==> config.mk <==
export PLATFORM = asap7
export DESIGN_NAME = chase_supervisor
export DESIGN_NICKNAME = d
export VERILOG_FILES = /design/src/rtl/chase_supervisor.sv
export SDC_FILE = /design/constraint.sdc
export NUM_CORES = 1
export LEC_CHECK = 0
export ABC_CLOCK_PERIOD_IN_PS = 290
export BUFFER_PORTS_ARGS = -buffer_cell BUFx2_ASAP7_75t_R
export CORE_MARGIN = 2
export CORE_UTILIZATION = 30
export CORNER = TC
export CTS_BUF_LIST = BUFx8_ASAP7_75t_R BUFx16f_ASAP7_75t_R
export DETAILED_ROUTE_END_ITERATION = 8
export RECOVER_POWER = 100
export SYNTH_ARGS = -nofsm -noshare
export SYNTH_HDL_FRONTEND = slang
export SYNTH_SLANG_ARGS = --single-unit
==> constraint.sdc <==
# times in ps, capacitances in fF
create_clock -name clk_in -period 290 [get_ports clk_in]
set_input_delay 14.5 -clock clk_in [delete_from_list [all_inputs] [get_ports clk_in]]
set_output_delay 14.5 -clock clk_in [all_outputs]
set_load 2 [all_outputs]
==> src/rtl/chase_supervisor.sv <==
// chase_supervisor
// Frame-rate supervisor between the ball detector and the motor driver.
// It qualifies detections, runs an IDLE/ACQUIRE/TRACK/LOST/SEARCH sequencer,
// gates the PD controller's frame strobe, and produces the motor speed/turn.
//
// Build option:
//   CHASE_SUPERVISOR_SLEW_EN  defined   -> each output moves toward its target
//                                          by at most SLEW_STEP per frame.
//                             undefined -> each output loads its target directly
//                                          on a frame, saturated to +/-255.
// Dropping enable_in forces both outputs to 0 on the next cycle in both builds.
module chase_supervisor #(
    parameter int ACQ_FRAMES  = 3,
    parameter int LOST_FRAMES = 8,
    parameter int MIN_RAD     = 4,
    parameter int SEARCH_TURN = 64,
    parameter int SLEW_STEP   = 16
) (
    input  logic              clk_in,
    input  logic              rst_in,
    input  logic              enable_in,
    input  logic              ready_in,
    input  logic              found_in,
    input  logic [6:0]        cur_rad,
    input  logic signed [8:0] speed_in,
    input  logic signed [8:0] turn_in,
    output logic              ctrl_ready_out,
    output logic signed [8:0] speed_out,
    output logic signed [8:0] turn_out,
    output logic [2:0]        state_out,
    output logic              lost_out
);

    localparam int HIT_W  = $clog2(ACQ_FRAMES + 1);
    localparam int MISS_W = $clog2(LOST_FRAMES + 1);

    localparam logic [HIT_W-1:0]   ACQ_N      = HIT_W'(ACQ_FRAMES);
    localparam logic [MISS_W-1:0]  LOST_N     = MISS_W'(LOST_FRAMES);
    localparam logic [6:0]         MIN_RAD_C  = 7'(MIN_RAD);
    localparam logic signed [8:0]  SEARCH_T   = 9'(SEARCH_TURN);
    localparam logic signed [9:0]  STEP_LIM   = 10'(SLEW_STEP);
    localparam logic signed [9:0]  OUT_MAX    = 10'sd255;
    localparam logic signed [9:0]  OUT_MIN    = -10'sd255;

    typedef enum logic [2:0] {
        ST_IDLE    = 3'd0,
        ST_ACQUIRE = 3'd1,
        ST_TRACK   = 3'd2,
        ST_LOST    = 3'd3,
        ST_SEARCH  = 3'd4
    } state_t;

    // Registered state
    state_t              r_state;
    logic [HIT_W-1:0]    r_hit_cnt;
    logic [MISS_W-1:0]   r_miss_cnt;
    logic signed [8:0]   r_hold_speed;
    logic signed [8:0]   r_hold_turn;
    logic signed [8:0]   r_speed;
    logic signed [8:0]   r_turn;
    logic                r_ctrl_ready;
    logic                r_lost;

    // Combinational helpers
    logic                w_hit;
    logic                w_miss;
    logic [HIT_W-1:0]    w_hit_inc;
    logic [MISS_W-1:0]   w_miss_inc;
    state_t              w_state_nxt;
    logic [HIT_W-1:0]    w_hit_nxt;
    logic [MISS_W-1:0]   w_miss_nxt;
    logic                w_ctrl_nxt;
    logic signed [8:0]   w_tgt_speed;
    logic signed [8:0]   w_tgt_turn;
    logic signed [8:0]   w_step_speed;
    logic signed [8:0]   w_step_turn;

    // Move one output toward its target for a single frame and keep the
    // result inside the symmetric motor range [-255, 255].
    function automatic logic signed [8:0] step_out(
        input logic signed [8:0] cur,
        input logic signed [8:0] tgt
    );
        logic signed [9:0] cur_x;
        logic signed [9:0] tgt_x;
        logic signed [9:0] diff;
        logic signed [9:0] sum;
        logic signed [8:0] res;
        cur_x = cur;
        tgt_x = tgt;
`ifdef CHASE_SUPERVISOR_SLEW_EN
        diff = tgt_x - cur_x;
        if (diff > STEP_LIM) begin
            diff = STEP_LIM;
        end else if (diff < -STEP_LIM) begin
            diff = -STEP_LIM;
        end else begin
            diff = diff;
        end
        sum = cur_x + diff;
`else
        diff = 10'sd0;
        sum  = tgt_x + diff;
`endif
        if (sum > OUT_MAX) begin
            res = 9'sd255;
        end else if (sum < OUT_MIN) begin
            res = -9'sd255;
        end else begin
            res = sum[8:0];
        end
        return res;
    endfunction

    // Frame classification and saturating counter increments
    always_comb begin
        w_hit      = ready_in & found_in & (cur_rad >= MIN_RAD_C);
        w_miss     = ready_in & ~w_hit;
        w_hit_inc  = (r_hit_cnt  == {HIT_W{1'b1}})  ? r_hit_cnt  : r_hit_cnt  + 1'b1;
        w_miss_inc = (r_miss_cnt == {MISS_W{1'b1}}) ? r_miss_cnt : r_miss_cnt + 1'b1;
    end

    // Per-state drive target; LOST coasts on the last tracked command
    always_comb begin
        w_tgt_speed = 9'sd0;
        w_tgt_turn  = 9'sd0;
        case (r_state)
            ST_IDLE: begin
                w_tgt_speed = 9'sd0;
                w_tgt_turn  = 9'sd0;
            end
            ST_ACQUIRE: begin
                w_tgt_speed = 9'sd0;
                w_tgt_turn  = 9'sd0;
            end
            ST_TRACK: begin
                w_tgt_speed = speed_in;
                w_tgt_turn  = turn_in;
            end
            ST_LOST: begin
                w_tgt_speed = r_hold_speed;
                w_tgt_turn  = r_hold_turn;
            end
            ST_SEARCH: begin
                w_tgt_speed = 9'sd0;
                w_tgt_turn  = SEARCH_T;
            end
            default: begin
                w_tgt_speed = 9'sd0;
                w_tgt_turn  = 9'sd0;
            end
        endcase
        w_step_speed = step_out(r_speed, w_tgt_speed);
        w_step_turn  = step_out(r_turn,  w_tgt_turn);
    end

    // Sequencer next-state, counter and controller-strobe decisions
    always_comb begin
        w_state_nxt = r_state;
        w_hit_nxt   = r_hit_cnt;
        w_miss_nxt  = r_miss_cnt;
        w_ctrl_nxt  = 1'b0;
        if (!enable_in) begin
            w_state_nxt = ST_IDLE;
            w_hit_nxt   = '0;
            w_miss_nxt  = '0;
        end else begin
            case (r_state)
                ST_IDLE: begin
                    w_state_nxt = ST_ACQUIRE;
                    w_hit_nxt   = '0;
                    w_miss_nxt  = '0;
                end
                ST_ACQUIRE: begin
                    if (w_hit) begin
                        w_ctrl_nxt = 1'b1;
                        if (w_hit_inc == ACQ_N) begin
                            w_state_nxt = ST_TRACK;
                            w_hit_nxt   = '0;
                        end else begin
                            w_hit_nxt = w_hit_inc;
                        end
                    end else if (w_miss) begin
                        w_hit_nxt = '0;
                    end else begin
                        w_hit_nxt = r_hit_cnt;
                    end
                end
                ST_TRACK: begin
                    if (w_hit) begin
                        w_ctrl_nxt = 1'b1;
                    end else if (w_miss) begin
                        w_state_nxt = ST_LOST;
                        w_miss_nxt  = MISS_W'(1);
                    end else begin
                        w_state_nxt = ST_TRACK;
                    end
                end
                ST_LOST: begin
                    if (w_hit) begin
                        w_ctrl_nxt  = 1'b1;
                        w_state_nxt = ST_TRACK;
                        w_miss_nxt  = '0;
                    end else if (w_miss) begin
                        if (w_miss_inc >= LOST_N) begin
                            w_state_nxt = ST_SEARCH;
                            w_miss_nxt  = '0;
                        end else begin
                            w_miss_nxt = w_miss_inc;
                        end
                    end else begin
                        w_miss_nxt = r_miss_cnt;
                    end
                end
                ST_SEARCH: begin
                    // No controller strobe here: its position history is stale.
                    if (w_hit) begin
                        if (ACQ_N == HIT_W'(1)) begin
                            w_state_nxt = ST_TRACK;
                            w_hit_nxt   = '0;
                        end else begin
                            w_state_nxt = ST_ACQUIRE;
                            w_hit_nxt   = HIT_W'(1);
                        end
                    end else begin
                        w_state_nxt = ST_SEARCH;
                    end
                end
                default: begin
                    w_state_nxt = ST_IDLE;
                    w_hit_nxt   = '0;
                    w_miss_nxt  = '0;
                end
            endcase
        end
    end

    // Sequencer registers and registered motor/strobe outputs
    always_ff @(posedge clk_in or posedge rst_in) begin
        if (rst_in) begin
            r_state      <= ST_IDLE;
            r_hit_cnt    <= '0;
            r_miss_cnt   <= '0;
            r_hold_speed <= 9'sd0;
            r_hold_turn  <= 9'sd0;
            r_speed      <= 9'sd0;
            r_turn       <= 9'sd0;
            r_ctrl_ready <= 1'b0;
            r_lost       <= 1'b0;
        end else if (!enable_in) begin
            r_state      <= ST_IDLE;
            r_hit_cnt    <= '0;
            r_miss_cnt   <= '0;
            r_hold_speed <= 9'sd0;
            r_hold_turn  <= 9'sd0;
            r_speed      <= 9'sd0;
            r_turn       <= 9'sd0;
            r_ctrl_ready <= 1'b0;
            r_lost       <= 1'b0;
        end else begin
            r_state      <= w_state_nxt;
            r_hit_cnt    <= w_hit_nxt;
            r_miss_cnt   <= w_miss_nxt;
            r_ctrl_ready <= w_ctrl_nxt;
            r_lost       <= (w_state_nxt == ST_LOST) || (w_state_nxt == ST_SEARCH);
            if (ready_in) begin
                r_speed <= w_step_speed;
                r_turn  <= w_step_turn;
            end else begin
                r_speed <= r_speed;
                r_turn  <= r_turn;
            end
            if (ready_in && (r_state == ST_TRACK)) begin
                r_hold_speed <= speed_in;
                r_hold_turn  <= turn_in;
            end else begin
                r_hold_speed <= r_hold_speed;
                r_hold_turn  <= r_hold_turn;
            end
        end
    end

    assign ctrl_ready_out = r_ctrl_ready;
    assign speed_out      = r_speed;
    assign turn_out       = r_turn;
    assign state_out      = r_state;
    assign lost_out       = r_lost;

endmodule

==> results.cfg, run 1 <==
[sta]
fin_ws_ps = 9.79
relSlewSlack = -0.245
fin_skew_ps = 3.08
rsz0062_at_grt = false
setup_viol = 0
hold_viol = 0
finalSetupTns_ps = 0
fin_hold_ws_ps = 12.1
fmax_mhz = 3570
drv_slew = 47
period_share = 0.966
worstMarginPinSlew_ps = 398
layout_min_cycle_time_ps = 280

[routing]
vias = 2939
avgRoutedWirePerCell_microns = 1.85
final_antenna_net_count = 0
via_per_inst = 6.28
route.final.wire_length_microns = 865
drc_errors = 0
initialDrtViolationCount = 65
dr.pass1.iters = 3

[pwr]
power.density_mw_per_mm2 = 6390
ir_drop_v = 0.00326
p_leak_nw = 34.3

[layout]
design_area_sq_um = 48.0
n_fill_cell = 647
nNetsFinal = 415
mostFrequentLayoutCell = BUFx2
drive_gt1_frac = 0.396
final_cell_mix = 71 x BUFx2, 46 x DFFASRHQNx1, 46 x TIEHIx1
diodes = 0
layoutNonFillerInstCount = 468
syn_to_final_growth_pct = 24.7

[placed_design]
dp_slack_ps = 7.04
gp_congestion = 0.544
port_buffers = 50
placed_cell_area_sq_um = 45.5
dp.cells = 441
dp.final_hpwl_microns = 630

[grt]
grt_first_pass_wirelength_microns = 1380
track_usage = 0.0450
grt_max_degree = 47
grt_remaining_overflow = 0
grt_pass1_vias = 2725

[floorplanning]
initial_utilization = 0.309
design.core.area_sq_um = 124
io_pins = 53
dieArea_sq_um = 235
rows = 41
die_h_microns = 15.3
fp.dieW_microns = 15.3

[logic_synthesis]
syn_inst = 274
synth_seq_cells = 46
yosysWarningCount = 1
yosysUniqueCellTypes = 30
avgSynthCellArea_sq_um = 0.140
synth-seq-area-share = 0.453
netlist_area_sq_um = 38.5

[job]
drv_cap = 0

[worst_setup_path]
path_max_fanout = 10
arrival_ps = 309
crit_type = flip-flop to flip-flop
critPathRequiredTime_ps = 319
start_kind = flip-flop
endpoint_kind = flip-flop

[clock_tree]
clk_latency_ps = 50
clock_tree.buffer_depth = 2
cts_setup_buffers = 0
cts_tree = built
h-tree-depth = 2
path_clk_slew_ps = 20
cts.sinks = 46
clockRootBuffer = BUFx8
cts_buffers = 5

[run_status]
violations = max-slew violations
status = complete, but fails checks

[worst_hold_path]
hp-class = primary input to flip-flop
-- power by group --
part / internal [mW] / switching [mW]
logic: 0.0266 / 0.0344
clock network: 0.0621 / 0.0648
registers: 0.115 / 0.00344
total: 0.204 / 0.103
-- flip-flops by register name, indices dropped and copies added, names as in the netlist --
signal / cells
turn_out: 9
state_out: 3
lost_out: 1
speed_out: 9
r_hold_turn: 9
ctrl_ready_out: 1
r_miss_cnt: 3
r_hit_cnt: 2
r_hold_speed: 9
-- kinds of logic after synthesis --
family          after synthesis  synth area share
simple gates                 84             0.202
flops                        46             0.453
buf+inv                      57            0.0928
other cells                   1           0.00114
compound gates               86             0.251
-- metrics by stage --
step            util  total power, mW
4_1_cts        0.385            0.309
2_1_floorplan      -            0.163
3_3_place_gp   0.366            0.178
5_1_grt        0.386            0.319
6_report       0.386            0.306
3_5_place_dp   0.366            0.178
-- final cells by class --
| cell class | instances | area (sq um) | area share |
|---|---|---|---|
| multi-input combinational | 170 | 17.5 | 0.364 |
| sequential | 46 | 17.4 | 0.364 |
| timing repair buffer | 79 | 5.93 | 0.124 |
| tap | 82 | 2.39 | 0.0498 |
| tie | 46 | 2.01 | 0.0419 |
| inverter | 37 | 1.68 | 0.0350 |
| clock buffer | 5 | 0.875 | 0.0182 |
| clock inverter | 3 | 0.190 | 0.00395 |
-- final timing paths --
| path | end | cells past startpoint | slack (ps) | start |
|---|---|---|---|---|
| setup / recovery | speed_out[0]$_DFFE_PP0P_ | 6 | 10 | state_out[0]$_DFF_PP0_ |
| hold / removal | r_hold_speed[2]$_DFFE_PP0P_ | 3 | 12 | speed_in[2] |
| setup reg to reg | speed_out[0]$_DFFE_PP0P_ | 6 | 10 | state_out[0]$_DFF_PP0_ |
| hold reg to reg | speed_out[0]$_DFFE_PP0P_ | 1 | 72 | speed_out[0]$_DFFE_PP0P_ |
| max in group asynchronous | r_hold_speed[3]$_DFFE_PP0P_ | 2 | 160 | rst_in |
| min in group asynchronous | r_hold_turn[1]$_DFFE_PP0P_ | 2 | 68 | rst_in |
-- per-layer routing --
metal | wire length, microns | part of all wire | GRT usage | vias to the layer above
M4 | 80 | 0.092 | 0.0196 | 28
M6 | 0 | 0 | 0 | 0
M5 | 32 | 0.037 | 0.0134 | 0
M3 | 381 | 0.44 | 0.0799 | 136
M2 | 370 | 0.43 | 0.109 | 1650
M1 | - | - | - | 1125
M7 | 0 | 0 | 0 | -
-- worst max-delay path, stage by stage, from the launching register on --
cell and delay [ps]:
DFFASRHQNx1 70, BUFx3 39, NOR2x1 14, OA211x2 35, OR4x1 39, OR5x1 45
AOI221x1 18
-- Yosys cell counts, drive strengths merged --
| library cell | n | share of area |
|---|---|---|
| AO32 | 2 | 0.0061 |
| OA211 | 40 | 0.12 |
| AND2 | 13 | 0.031 |
| AO21 | 25 | 0.057 |
| AO22 | 4 | 0.014 |
| TIEHI | 1 | 0.0011 |
| NOR2 | 16 | 0.036 |
| AND3 | 7 | 0.016 |
| OAI21 | 2 | 0.0061 |
| AND5 | 3 | 0.0091 |
| OA21 | 7 | 0.019 |
| OA31 | 1 | 0.0057 |
| AO221 | 1 | 0.0038 |
| OR2 | 1 | 0.0023 |
| AND4 | 4 | 0.011 |
| BUF | 20 | 0.049 |
| DFFASRHQN | 46 | 0.45 |
| AOI21 | 1 | 0.0030 |
| NAND3 | 1 | 0.0042 |
| OR3 | 2 | 0.0045 |
| INV | 37 | 0.044 |
| OR4 | 2 | 0.0053 |
| NAND2 | 31 | 0.070 |
| OR5 | 4 | 0.012 |
| AOI221 | 3 | 0.016 |
-- what timing repair did --
| action | CTS | global route |
|---|---|---|
| gates resized for setup | 0 | 3 |
| hold buffers | 18 | 0 |
| setup endpoints to repair | 0 | 12 |
| hold endpoints to repair | 19 | 0 |
No activity file was read; power rests on OpenSTA's default activity.
==> run 2, diff against run 1 <==
CELL_PAD_IN_SITES_DETAIL_PLACEMENT = 2   (was default)
CELL_PAD_IN_SITES_GLOBAL_PLACEMENT = 2   (was default)
MAX_ROUTING_LAYER = M5   (was default)
PLACE_DENSITY_LB_ADDON = 0.1   (was default)
==> run 2 against run 1 <==
Compared with the run above:
- the run still ends with max-slew violations unresolved
- routed wire length up 13%
- clock skew down 0.19 ps
- first-iteration DRC count down 3.1%
- critical path type unchanged
- hold slack better by 0.72 ps
==> results.cfg, run 2 (same netlist as run 1, synthesis figures left out) <==
[run_status]
status = complete, but fails checks
violations = max-slew violations

[worst_setup_path]
endpoint_kind = flip-flop
slowest_stage = DFFASRHQNx1
crit_chain = BUFx6f > BUFx2 > NOR2x1 > AO21x1 > AND2x2 > OR5x1 > AOI221x1
start_kind = flip-flop
reg2reg_to = speed_out[0]$_DFFE_PP0P_
critPathRequiredTime_ps = 318
worst_r2r_path_depth = 7
reg2reg_slack_ps = 11
r2r_start = state_out[0]$_DFF_PP0_
crit_buf_inv = 2
crit_type = flip-flop to flip-flop
slowest_delay_ps = 59
arrival_ps = 306
path_max_fanout = 19
cpLargestDelayFamily = simple AND/OR/NAND/NOR gates

[grt]
grt_max_degree = 47
grt_first_pass_wirelength_microns = 1530
grt_remaining_overflow = 0
track_usage = 0.0665
grt_pass1_vias = 3042

[sta]
hold_viol = 0
fmax_mhz = 3590
finalSetupTns_ps = 0
rsz0062_at_grt = false
drv_slew = 47
worstMarginPinSlew_ps = 411
fin_skew_ps = 2.90
layout_min_cycle_time_ps = 279
setup_viol = 0
period_share = 0.960
relSlewSlack = -0.284

[clock_tree]
cts_tree = built
cts.sinks = 46
h-tree-depth = 2
clk_latency_ps = 49
cts_setup_buffers = 0
clock_tree.buffer_depth = 2
cts_buffers = 5
clockRootBuffer = BUFx8
path_clk_slew_ps = 17

[floorplanning]
fp.dieW_microns = 15.3
dieArea_sq_um = 235
die_h_microns = 15.3
design.core.area_sq_um = 124
initial_utilization = 0.309
rows = 41
io_pins = 53

[placed_design]
dp.final_hpwl_microns = 704
placed_cell_area_sq_um = 45.5
dp.cells = 441
port_buffers = 50
gp_congestion = 0.593

[routing]
route.final.wire_length_microns = 974
dr.pass1.iters = 3
vias = 2932
drc_errors = 0
via_per_inst = 6.28
final_antenna_net_count = 0
initialDrtViolationCount = 63
avgRoutedWirePerCell_microns = 2.09

[worst_hold_path]
hold_path_end = ctrl_ready_out$_DFF_PP0_
hp-class = primary input to flip-flop
hold_path_depth = 3
min_from = found_in

[pwr]
power.density_mw_per_mm2 = 6950
p_leak_nw = 34.5
ir_drop_v = 0.00357
p_total_mw = 0.334

[layout]
drive_gt1_frac = 0.390
layoutNonFillerInstCount = 467
syn_to_final_growth_pct = 25.0
mostFrequentLayoutCell = BUFx2
fin_util = 0.387
final_cell_mix = 73 x BUFx2, 46 x DFFASRHQNx1, 46 x TIEHIx1
diodes = 0
design_area_sq_um = 48.1
nNetsFinal = 414

[job]
drv_cap = 0
run 2: report_power, final:
group	internal [mW]	switching [mW]	leakage, nW
Combinational	0.0258	0.0349	25.8
Sequential	0.115	0.00322	6.72
Clock	0.0933	0.0618	1.91
run 2: repair_timing:
item,4_1_cts,5_1_grt
hold buffers,18,0
gates resized for setup,0,0
hold endpoints to repair,19,0
run 2: layout make-up:
class	instances	area (sq um)
inverters	37	1.68
flip-flops and latches	46	17.4
clock buffers	8	1.40
repair buffers	78	5.82
fillers	778	76.2
tie cells	46	2.01
well taps	82	2.39
multi-input cells	170	17.4
run 2: tightest hold or removal path, cell delays in order:
cell and delay (ps):
BUFx2 18, AND3x1 22, AND4x1 21
run 2: how the worst max path moves through the flow:
| stage | depth (start not counted) | startpoint | endpoint | slack, ps |
|---|---|---|---|---|
| detailed placement | 6 | state_out[0]$_DFF_PP0_ | speed_out[0]$_DFFE_PP0P_ | 12 |
| CTS | 6 | state_out[0]$_DFF_PP0_ | speed_out[0]$_DFFE_PP0P_ | 11 |
| global route | 7 | state_out[0]$_DFF_PP0_ | speed_out[0]$_DFFE_PP0P_ | 3 |
| floorplan | 6 | state_out[0]$_DFF_PP0_ | speed_out[0]$_DFFE_PP0P_ | 11 |
| global placement | 6 | state_out[0]$_DFF_PP0_ | speed_out[0]$_DFFE_PP0P_ | 13 |
| finish | 7 | state_out[0]$_DFF_PP0_ | speed_out[0]$_DFFE_PP0P_ | 11 |
run 2: metal layers:
metal  wire (microns)  global-route usage  vias up
M4                 72              0.0228       27
M3                451               0.101       89
M2                410               0.108     1693
M1                  -                   -     1123
M5                 39              0.0169        0
M6                  0                   -        0
M7                  0                   -        -
run 2: stage by stage:
stage                     hold slack [ps]  worst slack, ps
after floorplan                      30.1             11.0
after global placement               51.1             12.9
after detailed placement             51.4             12.2
after CTS                            12.6             11.5
after global routing                 12.2             2.80
final                                12.8             11.5
==> run 3, diff against run 2 <==
==> constraint.sdc (replaced) <==
# times in ps, capacitances in fF
create_clock -name clk_in -period 290 [get_ports clk_in]
set_input_delay 43.5 -clock clk_in [delete_from_list [all_inputs] [get_ports clk_in]]
set_output_delay 43.5 -clock clk_in [all_outputs]
set_load 2 [all_outputs]
==> run 3 against run 2 <==
Compared with the run above:
- the flow now finishes without violations
- largest power group unchanged
- global-route usage increased by 0.13 points
- combinational power down 5.6%
- routed wire length fell by 0.82%
- final area shrank 3.0%
- maximum frequency increased by 0.50%
- total power down 9.8%
- final cell count fell by 3.4%
- register-to-register slack is essentially flat
- sequential power hardly changed
- sequential share of layout area rose by 1.1 points
- hold slack improved by 13 ps
==> results.cfg, run 3 (same netlist as run 1, synthesis figures left out) <==
[worst_setup_path]
slowest_stage = DFFASRHQNx1
start_kind = flip-flop
crit_chain = BUFx6f > AND2x2 > OA211x2 > OR4x1 > OR5x1 > AOI221x1
arrival_ps = 306
crit_type = flip-flop to flip-flop
critPathRequiredTime_ps = 319
slowest_delay_ps = 61
endpoint_kind = flip-flop
path_max_fanout = 19

[layout]
mostFrequentLayoutCell = BUFx2
diodes = 0
final_cell_mix = 55 x BUFx2, 46 x DFFASRHQNx1, 46 x TIEHIx1
drive_gt1_frac = 0.358
fin_util = 0.375
nNetsFinal = 398
syn_to_final_growth_pct = 21.3

[grt]
grt_remaining_overflow = 0
grt_first_pass_wirelength_microns = 1550
grt_pass1_vias = 2952
grt_max_degree = 34
track_usage = 0.0678

[clock_tree]
path_clk_slew_ps = 17
clockRootBuffer = BUFx8
clk_latency_ps = 49
cts.sinks = 46
cts_hold_buf = 0
clock_tree.buffer_depth = 2
cts_setup_buffers = 0
cts_buffers = 5
h-tree-depth = 2
cts.repair.resized = 0
cts_tree = built

[routing]
initialDrtViolationCount = 101
dr_wl_m3_microns = 452
via_per_inst = 6.24
wl_m2_microns = 399
route.final.wire_length_microns = 966
final_antenna_net_count = 0
vias = 2816
dr.pass1.iters = 3
dr_wl_m4_microns = 82
drc_errors = 0
avgRoutedWirePerCell_microns = 2.14

[floorplanning]
initial_utilization = 0.309
design.core.area_sq_um = 124
rows = 41
die_h_microns = 15.3
io_pins = 53
fp.dieW_microns = 15.3
dieArea_sq_um = 235

[pwr]
ir_drop_v = 0.00309
power.density_mw_per_mm2 = 6460
p_total_mw = 0.301
p_leak_nw = 33.0

[sta]
relSlewSlack = 0.255
fin_hold_ws_ps = 25.9
rsz0062_at_grt = false
fin_skew_ps = 2.27
setup_viol = 0
hold_viol = 0
worstMarginPinSlew_ps = 239
period_share = 0.956
drv_slew = 0
layout_min_cycle_time_ps = 277
fin_ws_ps = 12.9
fmax_mhz = 3610
finalSetupTns_ps = 0

[placed_design]
port_buffers = 50
dp.final_hpwl_microns = 711
dp_slack_ps = 11.0
gp_congestion = 0.593

[job]
drv_cap = 0

[worst_hold_path]
hp-class = primary input to flip-flop

[run_status]
status = completed
[run 3: cell types whose count changed in the layout (fill, tap and decap cells not counted), sizes merged]
cell	delta
BUF	-19
INV	+3
[run 3: path summary, 6_finish.rpt]
check                                         startpoint  slack (ps)                          end  cells after the start
worst max-delay path              state_out[0]$_DFF_PP0_          13     speed_out[0]$_DFFE_PP0P_                      6
worst min-delay path                         speed_in[4]          26  r_hold_speed[4]$_DFFE_PP0P_                      2
worst max register to register    state_out[0]$_DFF_PP0_          13     speed_out[0]$_DFFE_PP0P_                      6
worst min register to register  speed_out[0]$_DFFE_PP0P_          70     speed_out[0]$_DFFE_PP0P_                      1
max in group asynchronous                         rst_in         104      turn_out[2]$_DFFE_PP0P_                      3
min in group asynchronous                         rst_in          53  r_hold_speed[4]$_DFFE_PP0P_                      2
[run 3: metal layers]
| metal | up-vias | part of all wire | global-route usage |
|---|---|---|---|
| M1 | 1091 | - | - |
| M2 | 1592 | 0.41 | 0.115 |
| M3 | 104 | 0.47 | 0.101 |
| M4 | 29 | 0.085 | 0.0230 |
| M5 | 0 | 0.033 | 0.0151 |
| M6 | 0 | 0 | - |
| M7 | - | 0 | - |
[run 3: per-stage QoR]
step / std cells / area [sq um]
floorplan: 319 / 40.4
global placement: 443 / 45.8
detailed placement: 443 / 45.8
CTS: 451 / 46.9
global route: 451 / 46.7
finish: 451 / 46.7
[run 3: report_power, final]
part | total, mW | internal [mW] | leakage (nW) | switching [mW]
registers | 0.118 | 0.115 | 6.72 | 0.00316
clock network | 0.126 | 0.0616 | 1.32 | 0.0641
logic | 0.0574 | 0.0235 | 24.9 | 0.0339
[run 3: layout make-up]
cell class,count,area [sq um]
inverter,37,1.68
timing repair buffer,62,4.74
sequential,46,17.4
tap,82,2.39
clock inverter,3,0.160
clock buffer,5,0.875
multi-input combinational,170,17.4
tie,46,2.01
fill,774,77.7
[run 3: worst max-delay path: cells and delay by family, from the launching register on]
family / cells / cell delay [ps]
buffers and inverters: 1 / 31
and+or+nand+nor: 3 / 111
DFF: 1 / 61
AOI/OAI and AO/OA: 2 / 52
